===== config.mk =====
export PLATFORM = ihp-sg13g2
export DESIGN_NAME = rv_hart_sched
export DESIGN_NICKNAME = d
export VERILOG_FILES = /design/src/rtl/rv_pkg.sv /design/src/rtl/rv_rr_pick.sv /design/src/rtl/rv_hart_sched.sv
export SDC_FILE = /design/constraint.sdc
export NUM_CORES = 1
export LEC_CHECK = 0
export ABC_AREA = 1
export BUFFER_PORTS_ARGS = -buffer_cell sg13g2_buf_4
export CAP_MARGIN = 20
export CORE_MARGIN = 22
export CORE_UTILIZATION = 40
export CTS_BUF_LIST = sg13g2_buf_8
export CTS_CLUSTER_SIZE = 8
export DETAILED_ROUTE_END_ITERATION = 7
export GPL_TIMING_DRIVEN = 0
export HOLD_SLACK_MARGIN = 0.05
export PLACE_DENSITY = 0.58
export SETUP_SLACK_MARGIN = 0.2
export SLEW_MARGIN = 20
export SYNTH_ARGS = -nofsm -noshare
export SYNTH_HDL_FRONTEND = slang
export SYNTH_SLANG_ARGS = --single-unit

===== constraint.sdc =====
create_clock -name clk -period 1.95 [get_ports clk]
set_input_delay 0.0975 -clock clk [delete_from_list [all_inputs] [get_ports clk]]
set_output_delay 0.0975 -clock clk [all_outputs]
set_load 0.02 [all_outputs]

===== src/rtl/rv_pkg.sv =====
`default_nettype none
// ============================================================================
//  Module      : rv_pkg
//  Description : Shared constants for the barrel-pipeline hart scheduler.
//  Revision    : 1.0 - initial release
// ============================================================================
package rv_pkg;

    localparam int              RV_NUM_HARTS  = 8;
    localparam int              RV_HART_W     = $clog2(RV_NUM_HARTS);
    localparam int              RV_PIPE_DEPTH = 7;
    localparam logic [7:0]      RV_RESET_MASK = 8'h01;

    // Hart slot word: {valid, hart_id}, valid in the MSB.
    localparam int              RV_SLOT_W         = RV_HART_W + 1;
    localparam int              RV_SLOT_VALID_BIT = RV_HART_W;

endpackage : rv_pkg
`default_nettype wire


===== src/rtl/rv_rr_pick.sv =====
`default_nettype none
// ============================================================================
//  Module      : rv_rr_pick
//  Description : Combinational rotate-priority picker; first request after ptr.
//  Revision    : 1.0 - initial release
// ============================================================================
module rv_rr_pick #(
    parameter int NUM_HARTS = 8,
    parameter int HART_W    = 3
) (
    input  logic [NUM_HARTS-1:0] i_req,
    input  logic [HART_W-1:0]    i_ptr,
    output logic                 o_gnt_valid,
    output logic [HART_W-1:0]    o_gnt_id
);

    logic [HART_W-1:0] w_idx;

    // Search ptr+1 .. ptr+NUM_HARTS; modulo wrap comes free from the id width.
    always_comb begin
        o_gnt_valid = 1'b0;
        o_gnt_id    = '0;
        w_idx       = '0;
        for (int k = 1; k <= NUM_HARTS; k++) begin
            w_idx = i_ptr + HART_W'(k);
            if (!o_gnt_valid && i_req[w_idx]) begin
                o_gnt_valid = 1'b1;
                o_gnt_id    = w_idx;
            end
        end
    end

endmodule : rv_rr_pick
`default_nettype wire


===== src/rtl/rv_hart_sched.sv =====
`default_nettype none
// ============================================================================
//  Module      : rv_hart_sched
//  Description : Dynamic round-robin hart scheduler with in-flight tracking.
//  Revision    : 1.0 - initial release
// ============================================================================
module rv_hart_sched
    import rv_pkg::*;
#(
    parameter int                   NUM_HARTS  = RV_NUM_HARTS,
    parameter int                   HART_W     = $clog2(NUM_HARTS),
    parameter int                   PIPE_DEPTH = RV_PIPE_DEPTH,
    parameter logic [NUM_HARTS-1:0] RESET_MASK = NUM_HARTS'(RV_RESET_MASK)
) (
    input  logic                 clk,
    input  logic                 rst,
    input  logic                 en,
    input  logic [NUM_HARTS-1:0] hart_wake,
    input  logic [NUM_HARTS-1:0] hart_park,
    output logic [HART_W:0]      h_out,
    output logic [NUM_HARTS-1:0] run_mask,
    output logic [NUM_HARTS-1:0] busy,
    output logic                 idle
);

    localparam int LINE_LEN = PIPE_DEPTH - 1;

    // r_line[0] is the issue register itself; older slots follow.
    logic [HART_W:0]      r_line [LINE_LEN];
    logic [NUM_HARTS-1:0] r_run_mask;
    logic [HART_W-1:0]    r_rr_ptr;

    logic [NUM_HARTS-1:0] w_busy;
    logic [NUM_HARTS-1:0] w_eligible;
    logic                 w_gnt_valid;
    logic [HART_W-1:0]    w_gnt_id;

    always_comb begin
        w_busy = '0;
        for (int k = 0; k < LINE_LEN; k++) begin
            if (r_line[k][HART_W]) begin
                w_busy[r_line[k][HART_W-1:0]] = 1'b1;
            end
        end
    end

    assign w_eligible = r_run_mask & ~w_busy;

    rv_rr_pick #(
        .NUM_HARTS (NUM_HARTS),
        .HART_W    (HART_W)
    ) u_pick (
        .i_req       (w_eligible),
        .i_ptr       (r_rr_ptr),
        .o_gnt_valid (w_gnt_valid),
        .o_gnt_id    (w_gnt_id)
    );

    always_ff @(posedge clk) begin
        if (rst) begin
            r_run_mask <= RESET_MASK;
            r_rr_ptr   <= HART_W'(NUM_HARTS - 1);
            for (int k = 0; k < LINE_LEN; k++) begin
                r_line[k] <= '0;
            end
        end else begin
            // Park wins over wake on the same bit.
            r_run_mask <= (r_run_mask | hart_wake) & ~hart_park;
            for (int k = 1; k < LINE_LEN; k++) begin
                r_line[k] <= r_line[k-1];
            end
            if (en && w_gnt_valid) begin
                r_line[0] <= {1'b1, w_gnt_id};
                r_rr_ptr  <= w_gnt_id;
            end else begin
                r_line[0] <= '0;
            end
        end
    end

    assign h_out    = r_line[0];
    assign run_mask = r_run_mask;
    assign busy     = w_busy;
    assign idle     = (r_run_mask == '0) && (w_busy == '0);

endmodule : rv_hart_sched
`default_nettype wire


# After elaboration in Yosys (flattened, before gate mapping)
# Memory sizes are Yosys's and may differ from the RTL's.
# Cells that the tools add are included.
# W data, S select, Z words.
word_totals:
  ramBits: 24
  regBits: 11
  memories: 1
  out_inout_bits: 21
  input_bits: 19
  wordCells: 137
mem_list:
  columns: ["name", "words", "width", "rd", "rd_clocked_by_memory_dff", "write_ports", "line_no", "rtl"]
  rows:
  - ["r_line", 6, 4, 6, 0, 6, "rv_hart_sched.sv:29", "logic [HART_W:0] r_line [LINE_LEN];"]
op_classes:
  n_lt_le_gt_ge: 20
  n_reduce_logical: 24
  bitwise: 17
  mux: 66
  addsub: 7
op_table:
  columns: ["operator", "n"]
  rows:
  - ["$lt A3 B4 Y1 const B", 14]
  - ["$mux W8", 6]
  - ["$or A8 B8 Y8", 6]
  - ["$mux W1", 31]
  - ["$mux W4", 7]
  - ["$bmux W1 S3", 8]
  - ["$mux W3", 8]
  - ["$demux W1 S3", 6]
  - ["$ge A3 B1 Y1 const B", 6]
  - ["$and A8 B8 Y8", 2]
  - ["$logic_not A8 Y1", 2]
  - ["$not A8 Y8", 2]
  - ["$logic_and A1 B1 Y1", 15]
  - ["$add A3 B3 Y3 const B", 4]
  - ["$logic_not A1 Y1", 7]
  - ["$or A1 B1 Y1", 7]
  - ["$add A3 B2 Y3 const B", 2]
  - ["$add A3 B1 Y3 const B", 1]

# Depth between registers and ports, before layout
# Gate-level depths: netlist (run 1).
logic_depth:
  word_depth: 47
  mapped_depth: 21
  depth_no_buf: 21

# By module
# A second synthesis (run 1) with hierarchy kept.
unflattened:
  cells_unflattened: 376
  hier_area_um2: 4537.7
modules_own_cells:
  columns: ["module", "n_inst", "seq_area_each_um2", "area_each_um2", "cells_each"]
  rows:
  - ["rv_hart_sched", 1, 1714.6, 3456.3, 249]
  - ["rv_rr_pick", 1, 0.0, 1081.4, 127]

# Worst setup path before layout (run 1)
# OpenSTA, ideal clock, no wires.
synth_path:
  path_type: "reg2reg"
  from: "mem r_line[0][6] (netlist name)"
  to: "reg r_rr_ptr[2]"
  path_buffers: 0
  path_slack_ps: 342
  synth_period_minus_slack_ps: 1608
  arrival_ps: 1487
  stages_incl_launch_ff: 17
  required_time_ps: 1829
  cell_sequence: "dfrbpq_1 -> nand3_1 -> nand2b_1 -> nand2_1 -> nor2_2 -> nand3_1 -> a21oi_1 -> nor2_1 -> nor2_1 -> nor2_1 -> nand3_1 -> nor3_2 -> nand2_1 -> o21ai_1 -> nor2_2 -> nand2_1 -> nand2_1"
synth_rtl:
  columns: ["element", "line_no", "rtl"]
  rows:
  - ["from (decl)", "rv_hart_sched.sv:29", null]
  - ["to (signal assigned)", "rv_hart_sched.sv:62", "r_rr_ptr <= HART_W'(NUM_HARTS - 1);"]
  - ["to (signal assigned)", "rv_hart_sched.sv:74", "r_rr_ptr <= w_gnt_id;"]
  - ["to (decl)", "rv_hart_sched.sv:31", "logic [HART_W-1:0] r_rr_ptr;"]

==> out/qor.txt, run 1 <==
Well Taps -> 0
Period minus WS final -> 1.885 ns
Clk Latency, worst-skew pair -> 0.17 ns
register bit total from synthesis -> 35
syn avg cell area -> 12.22 um^2
IO Port Bufs -> 38
cell area after synthesis -> 0.004387 mm^2
Routed Metal2 length -> 5022 um
fin cells -> 487
Crit. Startpoint -> r_line[0][16]
maximum vdd drop -> 21.20 mV
Clock Skews -> 0.003034 ns
pwr dens -> 506.6 mW/mm^2
post-synth top area share -> 0.3908
Die X -> 148.7 um
initial antenna violation count -> 0
largest net degree at the start of global routing -> 9
Total Wirelength -> 10680 um
HP Class -> input port to flop
Setup crit end kind -> flop
worst-margin pin slew -> 0.1943 ns
TritonCTS Buffers -> 9
Detail Route Antenna Nets -> 0
sequential area share after synthesis -> 0.3908
Max-slew headroom -> 0.9225
Leakage -> 313.5 nW
Iter 0 DRT Violations -> 125
drt drc -> 0
Metal3 wire len -> 5447 um
vias in the first global route -> 2700
crit path DAT -> 1.94 ns
first-pass GRT wire length -> 16580 um
worst hold path startpoint -> hart_park[0]
core area -> 0.01068 mm^2
Startpoint Class -> flop
top post-synthesis cells by area -> dfrbpq_1 (39%), nor2_1 (12%), nand2_1 (11%), nand3_1 (6.8%), nand4_1 (5.2%)
fmax -> 530.4 MHz
Synth area leader -> dfrbpq_1
cells after synthesis -> 359
Final setup viols -> 0
crit-path max FO -> 5
worst setup path class -> flop to flop
Critical R2R Launch -> r_line[0][16]
final instance area -> 0.006062 mm^2
run status -> completed
synth cell count leaders -> nor2_1 (72), nand2_1 (68), dfrbpq_1 (35)
fraction of layout cells with a size suffix above 1 -> 0.3080
CTS tree -> done
maxcap violations -> 0
H-tree Lvls -> 3
WL/cell -> 21.93 um
gr usage total -> 0.06795
row count -> 27
ratio of routed vias to standard cells -> 5.433
Design Power -> 3.071 mW
worst path required time -> 2.01 ns
DRT Pass-1 Iters -> 4
Post-DP Area -> 0.005222 mm^2
I/O Pins -> 40
Final HPWL DP -> 8343 um
Chip Height -> 148.7 um
GPL Wtd Cong -> 0.5572
Via Count -> 2646
Unique masters post-synth -> 27
CTS Buffer Depth -> 2
die area -> 0.02212 mm^2
count leader, synth -> nor2_1
unrepaired setup endpoints after global routing -> yes
Synth warnings -> 2
CTS sink cnt -> 35
max-slew violations -> 0
Final Hold Vio Count -> 0
Cells after DPL -> 436
Metal4 WL -> 212 um
Area Growth Syn to Fin -> 38.17%
NumNets Final -> 503
clk root buf -> buf_8
CTS clk-pin slew, worst paths -> 0.03 ns
crit share post-route -> 0.9668
GRT overflow -> 0
number of diodes -> 0
max-fanout violation count -> 0
Initial Util -> 0.4108
Most used DFF post-synth -> dfrbpq_1
-- area by class of cell --
class / count / area (um^2)
Tie cell: 35 / 254.0
Multi-Input combinational cell: 269 / 2500
Inverter: 44 / 288.5
Clock inverter: 5 / 27.22
Fill cell: 665 / 4618
Timing Repair Buffer: 80 / 932.6
Sequential cell: 35 / 1751
Clock buffer: 9 / 212.3
Buffer: 10 / 96.16
-- cell usage in the layout, fill, tap and decap left out, drive strengths merged --
cell         count
nand2           74
tiehi           35
nor3            20
nor2            77
nand3b           1
nand2b          11
inv             49
xnor2            3
dfrbpq          35
o21ai            6
dlygate4sd3      7
nand4           21
and3             2
a21oi            6
a221oi           1
nor2b            9
buf             92
nor4             4
and2             1
nand3           33
-- power by group --
group / internal, mW / switching (mW) / total [mW]
logic: 0.588 / 0.808 / 1.40
clock network: 0.346 / 0.203 / 0.550
registers: 1.07 / 0.0559 / 1.13
-- kinds of logic after synthesis --
kind of cell | count (synthesis) | synth area share
AOI/OAI and AO/OA | 13 | 0.02812
and+or+nand+nor | 253 | 0.4851
DFF | 35 | 0.3908
xor gates and xnor gates | 3 | 0.009926
other | 1 | 0.001654
buffers and inverters | 54 | 0.08437
-- metrics by stage --
step | hold WS (ns) | util | TNS, ns | setup slack (ns)
final | 0.08385 | 0.5676 | 0 | 0.06474
after global routing | 0.07662 | 0.5676 | -0.8338 | -0.1424
after CTS | 0.07397 | 0.5518 | 0 | 0.1011
after detailed placement | 0.2310 | 0.4890 | -0.3619 | -0.08772
after global placement | 0.2314 | 0.4856 | -0.1188 | -0.03636
after floorplan | 0.1556 | - | 0 | 0.3417
-- path summary, 6_finish.rpt --
| path | to | slack [ns] | cells after the start |
|---|---|---|---|
| worst max-delay path | r_rr_ptr[2] | 0.06 | 20 |
| worst min-delay path | run_mask[0] | 0.08 | 2 |
| worst max register to register | r_rr_ptr[2] | 0.06 | 20 |
| worst min register to register | r_line[0][21] | 0.29 | 2 |
-- metal layers --
layer	track usage	vias to the layer above	share of wire
Metal3	0.1271	41	0.51
Metal1	-	1410	-
Metal4	0	0	0.020
Metal2	0.1463	1195	0.47
Metal5	0	-	0
-- flip-flops by register name, summed over array words and instances (netlist names) --
signal and flops:
r_rr_ptr 3, r_line 24, run_mask 8
-- repair_timing --
item | in CTS | in global routing
setup buffers | 21 | 9
endpoints found under the hold margin | 7 | 0
resized for setup | 47 | 30
pin swaps | 15 | 30
hold buffers | 7 | 0
setup endpoints to repair | 7 | 7
-- critical path, cell delays in order, from the launching register on --
cell and delay [ns]:
dfrbpq_2 0.21, inv_1 0.05, nand2_1 0.04, nor2_2 0.04
nor2_2 0.08, nand2_2 0.06, nor2_2 0.09, nand3_1 0.17
nand3_1 0.10, nand3_1 0.12, buf_1 0.10, buf_1 0.06
buf_1 0.07, buf_1 0.06, buf_1 0.06, buf_1 0.06
nand2_1 0.04, a221oi_1 0.08, o21ai_1 0.11, nand2_2 0.11
nand2_2 0.04
Note: power is estimated with default switching activity, not from simulation.
==> run 2, diff against run 1 <==
--- a/config.mk
+++ b/config.mk
@@ -10,7 +10,7 @@
 export CAP_MARGIN = 20
 export CORE_MARGIN = 22
 export CORE_UTILIZATION = 40
-export CTS_BUF_LIST = sg13g2_buf_8
+export CTS_BUF_LIST = sg13g2_buf_4 sg13g2_buf_8 sg13g2_buf_16
 export CTS_CLUSTER_SIZE = 8
 export DETAILED_ROUTE_END_ITERATION = 7
 export GPL_TIMING_DRIVEN = 0
==> run 2 against run 1 <==
  * Sequential share of layout area fell by 0.31 points
  * Critical endpoint unchanged
  * First-iteration DRC count rose by 24%
  * Global-route usage grew 0.17 points
  * Critical path type unchanged
  * Die area is the same
  * Routed wire length is 2.6% higher
  * Setup slack got worse by 0.087 ns
  * The run now ends with setup timing unresolved
  * Largest cell class unchanged
  * Worst hold slack better by 0.089 ns
==> out/qor.txt, run 2 (synthesis results as in run 1) <==
Post-DP Area -> 0.005222 mm^2 (unchanged)
Well Taps -> 0 (unchanged)
Iter 0 DRT Violations -> 155 (was 125)
vias in the first global route -> 2746 (was 2700)
pwr dens -> 481.0 mW/mm^2 (was 506.6 mW/mm^2)
CP max stage delay -> 0.22 ns (was 0.21 ns)
Leakage -> 308.6 nW (was 313.5 nW)
worst path required time -> 2.06 ns (was 2.01 ns)
CTS sink cnt -> 35 (unchanged)
TNS Setup -> -0.03419 ns (was 0 ns)
fmax -> 507.1 MHz (was 530.4 MHz)
number of diodes -> 0 (unchanged)
unrepaired setup endpoints after global routing -> yes (unchanged)
clk root buf -> buf_4 (was buf_8)
ratio of routed vias to standard cells -> 5.427 (was 5.433)
initial antenna violation count -> 0 (unchanged)
crit path DAT -> 2.09 ns (was 1.94 ns)
maximum vdd drop -> 8.271 mV (was 21.20 mV)
Total Wirelength -> 10960 um (was 10680 um)
DRT Pass-1 Iters -> 4 (unchanged)
Largest register FFs -> 24 (unchanged)
drt drc -> 0 (unchanged)
GPL Wtd Cong -> 0.5572 (unchanged)
run status -> finished, violations left (was completed)
row count -> 27 (unchanged)
largest reg by FF count -> r_line (unchanged)
Final setup viols -> 2 (was 0)
CTS tree -> done (unchanged)
first-pass GRT wire length -> 16880 um (was 16580 um)
fraction of layout cells with a size suffix above 1 -> 0.2774 (was 0.3080)
die area -> 0.02212 mm^2 (unchanged)
fin cells -> 501 (was 487)
max-fanout violation count -> 0 (unchanged)
IO Port Bufs -> 38 (unchanged)
I/O Pins -> 40 (unchanged)
max-slew violations -> 0 (unchanged)
Max-slew headroom -> 0.9199 (was 0.9225)
GRT overflow -> 0 (unchanged)
Chip Height -> 148.7 um (unchanged)
crit share post-route -> 1.011 (was 0.9668)
CP dominant cell by count -> buf_1 (unchanged)
gr usage total -> 0.06965 (was 0.06795)
Period minus WS final -> 1.972 ns (was 1.885 ns)
worst setup path class -> flop to flop (unchanged)
most common cell after layout, fill and taps aside -> nand2_1 (unchanged)
Startpoint Class -> flop (unchanged)
most frequent cells in the layout -> nand2_1 (56), nor2_1 (54), buf_4 (49), buf_1 (43) (was nand2_1 (55), nor2_1 (50), buf_4 (40), buf_1 (39), tiehi (35))
CTS clk-pin slew, worst paths -> 0.05 ns (was 0.03 ns)
Cells after DPL -> 436 (unchanged)
crit-path max FO -> 5 (unchanged)
largest net degree at the start of global routing -> 9 (unchanged)
Clk Latency, worst-skew pair -> 0.23 ns (was 0.17 ns)
Final Hold Vio Count -> 0 (unchanged)
Setup crit end kind -> flop (unchanged)
Design Power -> 2.945 mW (was 3.071 mW)
Detail Route Antenna Nets -> 0 (unchanged)
H-tree Lvls -> 3 (unchanged)
CTS Buffer Depth -> 2 (unchanged)
maxcap violations -> 0 (unchanged)
WL/cell -> 21.88 um (was 21.93 um)
Initial Util -> 0.4108 (unchanged)
Final HPWL DP -> 8343 um (unchanged)
Area Growth Syn to Fin -> 39.54% (was 38.17%)
Clock Skews -> 0.006896 ns (was 0.003034 ns)
Die X -> 148.7 um (unchanged)
worst setup margin -> -0.02188 ns (was 0.06474 ns)
Via Count -> 2719 (was 2646)
final instance area -> 0.006122 mm^2 (was 0.006062 mm^2)
worst-margin pin slew -> 0.2008 ns (was 0.1943 ns)
HP Class -> input port to flop (unchanged)
core area -> 0.01068 mm^2 (unchanged)
TritonCTS Buffers -> 9 (unchanged)
Crit-path slowest cell -> dfrbpq_2 (unchanged)
NumNets Final -> 517 (was 503)
failing checks -> setup timing
critical path cell sequence -> buf_1 -> nor2_1 -> nand2_1 -> nand2_1 -> nor2b_1 -> nand4_1 -> nand3_1 -> nand3_1 -> nand2_2 -> nor2_2 -> buf_1 -> buf_1 -> buf_1 -> and3_1 -> a221oi_1 -> o21ai_1 -> nand2_2 -> nand2_2 (was inv_1 -> nand2_1 -> nor2_2 -> nor2_2 -> nand2_2 -> nor2_2 -> nand3_1 -> nand3_1 -> nand3_1 -> buf_1 -> buf_1 -> buf_1 -> buf_1 -> buf_1 -> buf_1 -> nand2_1 -> a221oi_1 -> o21ai_1 -> nand2_2 -> nand2_2)
run 2: changes by cell type in the layout (fill, tap and decap cells not counted), sizes merged:
| cell | change |
|---|---|
| buf | +5 |
| dlygate4sd3 | +9 |
run 2: path summary, 6_finish.rpt:
check | startpoint | to | slack, ns | depth (start not counted)
min reg2reg | r_line[0][17] | r_line[0][21] | 0.30 | 2
max reg2reg | r_line[0][6] | r_rr_ptr[2] | -0.02 | 18
min | rst | r_rr_ptr[0] | 0.17 | 3
max | r_line[0][6] | r_rr_ptr[2] | -0.02 | 18
run 2: cell type report:
class	count	area [um^2]
fill	659	4558
multi-input combinational	269	2468
sequential	35	1749
timing repair buffer	94	1118
inverter	44	279.4
tie	35	254.0
clock buffer	9	130.6
buffer	10	96.16
clock inverter	5	27.22
run 2: power by group:
part / internal [mW] / switching (mW) / total, mW
Combinational: 0.630 / 0.841 / 1.47
Clock: 0.177 / 0.176 / 0.353
Sequential: 1.07 / 0.0553 / 1.12
run 2: through the flow:
step / util / hold slack (ns) / worst slack (ns)
global route: 0.5732 / 0.1485 / -0.1699
CTS: 0.5584 / 0.05408 / 0.1035
detailed placement: 0.4890 / 0.2310 / -0.08772
global placement: 0.4856 / 0.2314 / -0.03636
finish: 0.5732 / 0.1733 / -0.02188
floorplan: - / 0.1556 / 0.3417
run 2: what timing repair did:
item / CTS / global route
hold buffers: 15 / 1
setup buffers: 25 / 10
resized for setup: 44 / 20
endpoints found under the setup margin: 7 / 8
pin swaps: 15 / 22
hold endpoints to repair: 8 / 1
run 2: routing by layer:
layer / vias to the layer above / wire [um] / GRT usage
Metal3: 49 / 5525 / 0.1272
Metal5: - / 0 / 0
Metal2: 1232 / 5245 / 0.1539
Metal4: 0 / 188 / 0
Metal1: 1438 / - / -
run 2: critical path, delay by kind of cell (launching register included):
family | cells | cell delay (ns)
compound gates | 2 | 0.26
buf+inv | 4 | 0.33
flops | 1 | 0.22
simple gates | 12 | 1.06
==> run 3, diff against run 2 <==
--- a/config.mk
+++ b/config.mk
@@ -9,13 +9,13 @@
 export BUFFER_PORTS_ARGS = -buffer_cell sg13g2_buf_4
 export CAP_MARGIN = 20
 export CORE_MARGIN = 22
-export CORE_UTILIZATION = 40
+export CORE_UTILIZATION = 43
 export CTS_BUF_LIST = sg13g2_buf_4 sg13g2_buf_8 sg13g2_buf_16
 export CTS_CLUSTER_SIZE = 8
 export DETAILED_ROUTE_END_ITERATION = 7
 export GPL_TIMING_DRIVEN = 0
 export HOLD_SLACK_MARGIN = 0.05
-export PLACE_DENSITY = 0.58
+export PLACE_DENSITY = 0.61
 export SETUP_SLACK_MARGIN = 0.2
 export SLEW_MARGIN = 20
 export SYNTH_ARGS = -nofsm -noshare
==> run 3 against run 2 <==
  * The run now ends clean
  * Combinational power rose by 3%
  * Total power rose by 2.0%
  * Utilization rose by 4.5 points
  * First-iteration DRC count rose by 23%
  * Fmax rose by 5.6%
  * Cell count rose by 0.80%
  * Clock skew fell by 0.00063 ns
  * Worst hold slack got worse by 0.12 ns
  * Register-to-register slack improved by 0.11 ns
  * Sequential share of layout area barely moved
  * Final area barely moved
  * Largest cell class unchanged
  * Clock power rose by 4%
==> out/qor.txt, run 3 (synthesis results as in run 1) <==
TritonCTS Buffers -> 9 (unchanged)
Iter 0 DRT Violations -> 191 (was 155)
GRT overflow -> 0 (unchanged)
max-slew violations -> 0 (unchanged)
pwr dens -> 490.7 mW/mm^2 (was 481.0 mW/mm^2)
Via Count -> 2715 (was 2719)
CP max stage delay -> 0.22 ns (about the same)
crit-path max FO -> 5 (unchanged)
number of diodes -> 0 (unchanged)
unrepaired setup endpoints after global routing -> yes (unchanged)
max-fanout violation count -> 0 (unchanged)
largest reg by FF count -> r_line (unchanged)
largest net degree at the start of global routing -> 9 (unchanged)
Die X -> 145.0 um (was 148.7 um)
CTS sink cnt -> 35 (unchanged)
Leakage -> 268.7 nW (was 308.6 nW)
fin cells -> 505 (was 501)
CTS tree -> done (unchanged)
HP Class -> input port to flop (unchanged)
H-tree Lvls -> 3 (unchanged)
Max-slew headroom -> 0.9165 (was 0.9199)
run status -> completed (was finished, violations left)
Well Taps -> 0 (unchanged)
crit share post-route -> 0.9573 (was 1.011)
first-pass GRT wire length -> 16960 um (was 16880 um)
CTS Buffer Depth -> 2 (unchanged)
Metal4 WL -> 318 um (was 188 um)
Startpoint Class -> flop (unchanged)
Total Wirelength -> 10600 um (was 10960 um)
most common cell after layout, fill and taps aside -> nor2_1 (was nand2_1)
worst setup path class -> flop to flop (unchanged)
IO Port Bufs -> 38 (unchanged)
Initial Util -> 0.4429 (was 0.4108)
Hold Worst Slack -> 0.05011 ns (was 0.1733 ns)
NumNets Final -> 521 (was 517)
maximum vdd drop -> 8.080 mV (was 8.271 mV)
gr usage total -> 0.07119 (was 0.06965)
WL/cell -> 20.98 um (was 21.88 um)
critical path cell sequence -> nand2_1 -> nand2b_1 -> nand2_1 -> nor2_1 -> nand4_1 -> nand3_1 -> nand3_1 -> buf_1 -> buf_1 -> buf_1 -> buf_1 -> buf_1 -> buf_1 -> nand2_1 -> a221oi_1 -> o21ai_1 -> nand2_2 -> inv_1 (was buf_1 -> nor2_1 -> nand2_1 -> nand2_1 -> nor2b_1 -> nand4_1 -> nand3_1 -> nand3_1 -> nand2_2 -> nor2_2 -> buf_1 -> buf_1 -> buf_1 -> and3_1 -> a221oi_1 -> o21ai_1 -> nand2_2 -> nand2_2)
die area -> 0.02103 mm^2 (was 0.02212 mm^2)
worst path required time -> 2.06 ns (about the same)
fraction of layout cells with a size suffix above 1 -> 0.2713 (was 0.2774)
DRT Pass-1 Iters -> 4 (unchanged)
Chip Height -> 145.0 um (was 148.7 um)
Crit-path slowest cell -> dfrbpq_2 (unchanged)
GPL Wtd Cong -> 0.5591 (was 0.5572)
Final Hold Vio Count -> 0 (unchanged)
maxcap violations -> 0 (unchanged)
Final HPWL DP -> 8279 um (was 8343 um)
worst-margin pin slew -> 0.2095 ns (was 0.2008 ns)
CTS clk-pin slew, worst paths -> 0.04 ns (was 0.05 ns)
CP delay by family, top -> simple AND/OR/NAND/NOR gates (unchanged)
crit path DAT -> 1.98 ns (was 2.09 ns)
clk root buf -> buf_4 (unchanged)
Largest register FFs -> 24 (unchanged)
vias in the first global route -> 2772 (was 2746)
Final setup viols -> 0 (was 2)
CP dominant cell by count -> buf_1 (unchanged)
Area Growth Syn to Fin -> 39.50% (was 39.54%)
I/O Pins -> 40 (unchanged)
Period minus WS final -> 1.867 ns (was 1.972 ns)
row count -> 26 (was 27)
Clock Skews -> 0.006265 ns (was 0.006896 ns)
initial antenna violation count -> 0 (unchanged)
worst path buffer plus inverter count -> 7 (was 4)
Routed Metal2 length -> 4971 um (was 5245 um)
ratio of routed vias to standard cells -> 5.376 (was 5.427)
Metal3 wire len -> 5308 um (was 5525 um)
most frequent cells in the layout -> nor2_1 (57), nand2_1 (56), buf_1 (49), buf_4 (49), tiehi (35) (was nand2_1 (56), nor2_1 (54), buf_4 (49), buf_1 (43))
drt drc -> 0 (unchanged)
Cells after DPL -> 436 (unchanged)
core area -> 0.009907 mm^2 (was 0.01068 mm^2)
Detail Route Antenna Nets -> 0 (unchanged)
fmax -> 535.7 MHz (was 507.1 MHz)
Design Power -> 3.003 mW (was 2.945 mW)
Setup crit end kind -> flop (unchanged)
Clk Latency, worst-skew pair -> 0.23 ns (about the same)
[run 3: timing repair]
item                                    CTS  global route
endpoints found under the setup margin    7             8
hold buffers                             14             0
setup buffers                            32             9
gates resized for setup                  39            24
pin swaps                                25            27
endpoints found under the hold margin     8             0
[run 3: area by class of cell]
class | count | area [um^2]
Fill cell | 558 | 3787
Multi-Input combinational cell | 269 | 2448
Sequential cell | 35 | 1747
Timing Repair Buffer | 98 | 1129
Inverter | 44 | 288.5
Tie cell | 35 | 254.0
Clock buffer | 9 | 130.6
Buffer | 10 | 96.16
Clock inverter | 5 | 27.22
[run 3: worst reg2reg max path: stages (launching register included)]
cell,delay (ns)
dfrbpq_2,0.22
nand2_1,0.06
nand2b_1,0.07
nand2_1,0.05
nor2_1,0.12
nand4_1,0.22
nand3_1,0.10
nand3_1,0.14
buf_1,0.10
buf_1,0.07
buf_1,0.06
buf_1,0.06
buf_1,0.06
buf_1,0.06
nand2_1,0.04
a221oi_1,0.07
o21ai_1,0.10
nand2_2,0.09
inv_1,0.04
[run 3: report_power, final]
part	switching [mW]	total, mW	internal [mW]
Combinational	0.849	1.52	0.669
Clock	0.190	0.367	0.177
Sequential	0.0524	1.12	1.06
Total	1.09	3.00	1.91
[run 3: final timing paths]
kind	slack, ns	startpoint	depth (start not counted)	to
hold / removal	0.05	hart_wake[4]	3	run_mask[4]
setup / recovery	0.08	r_line[0][2]	18	r_line[0][2]
hold reg to reg	0.30	r_line[0][6]	2	r_line[0][10]
setup reg to reg	0.08	r_line[0][2]	18	r_line[0][2]
[run 3: metrics by stage]
| stage | setup TNS [ns] | setup slack [ns] | cell area (um^2) | util |
|---|---|---|---|---|
| 6_report | 0 | 0.08317 | 6120 | 0.6178 |
| 5_1_grt | -0.2805 | -0.07467 | 6120 | 0.6178 |
| 4_1_cts | 0 | 0.1310 | 5980 | 0.6037 |
| 3_5_place_dp | -0.3417 | -0.07141 | 5222 | 0.5271 |
| 3_3_place_gp | -0.06530 | -0.02168 | 5186 | 0.5234 |
| 2_1_floorplan | 0 | 0.3417 | 4634 | - |
[run 3: routing by layer]
| metal | vias to the layer above | share of wire | GRT usage |
|---|---|---|---|
| Metal5 | - | 0 | 0 |
| Metal4 | 0 | 0.030 | 0.0002190 |
| Metal3 | 57 | 0.50 | 0.1270 |
| Metal2 | 1215 | 0.47 | 0.1612 |
| Metal1 | 1443 | - | - |
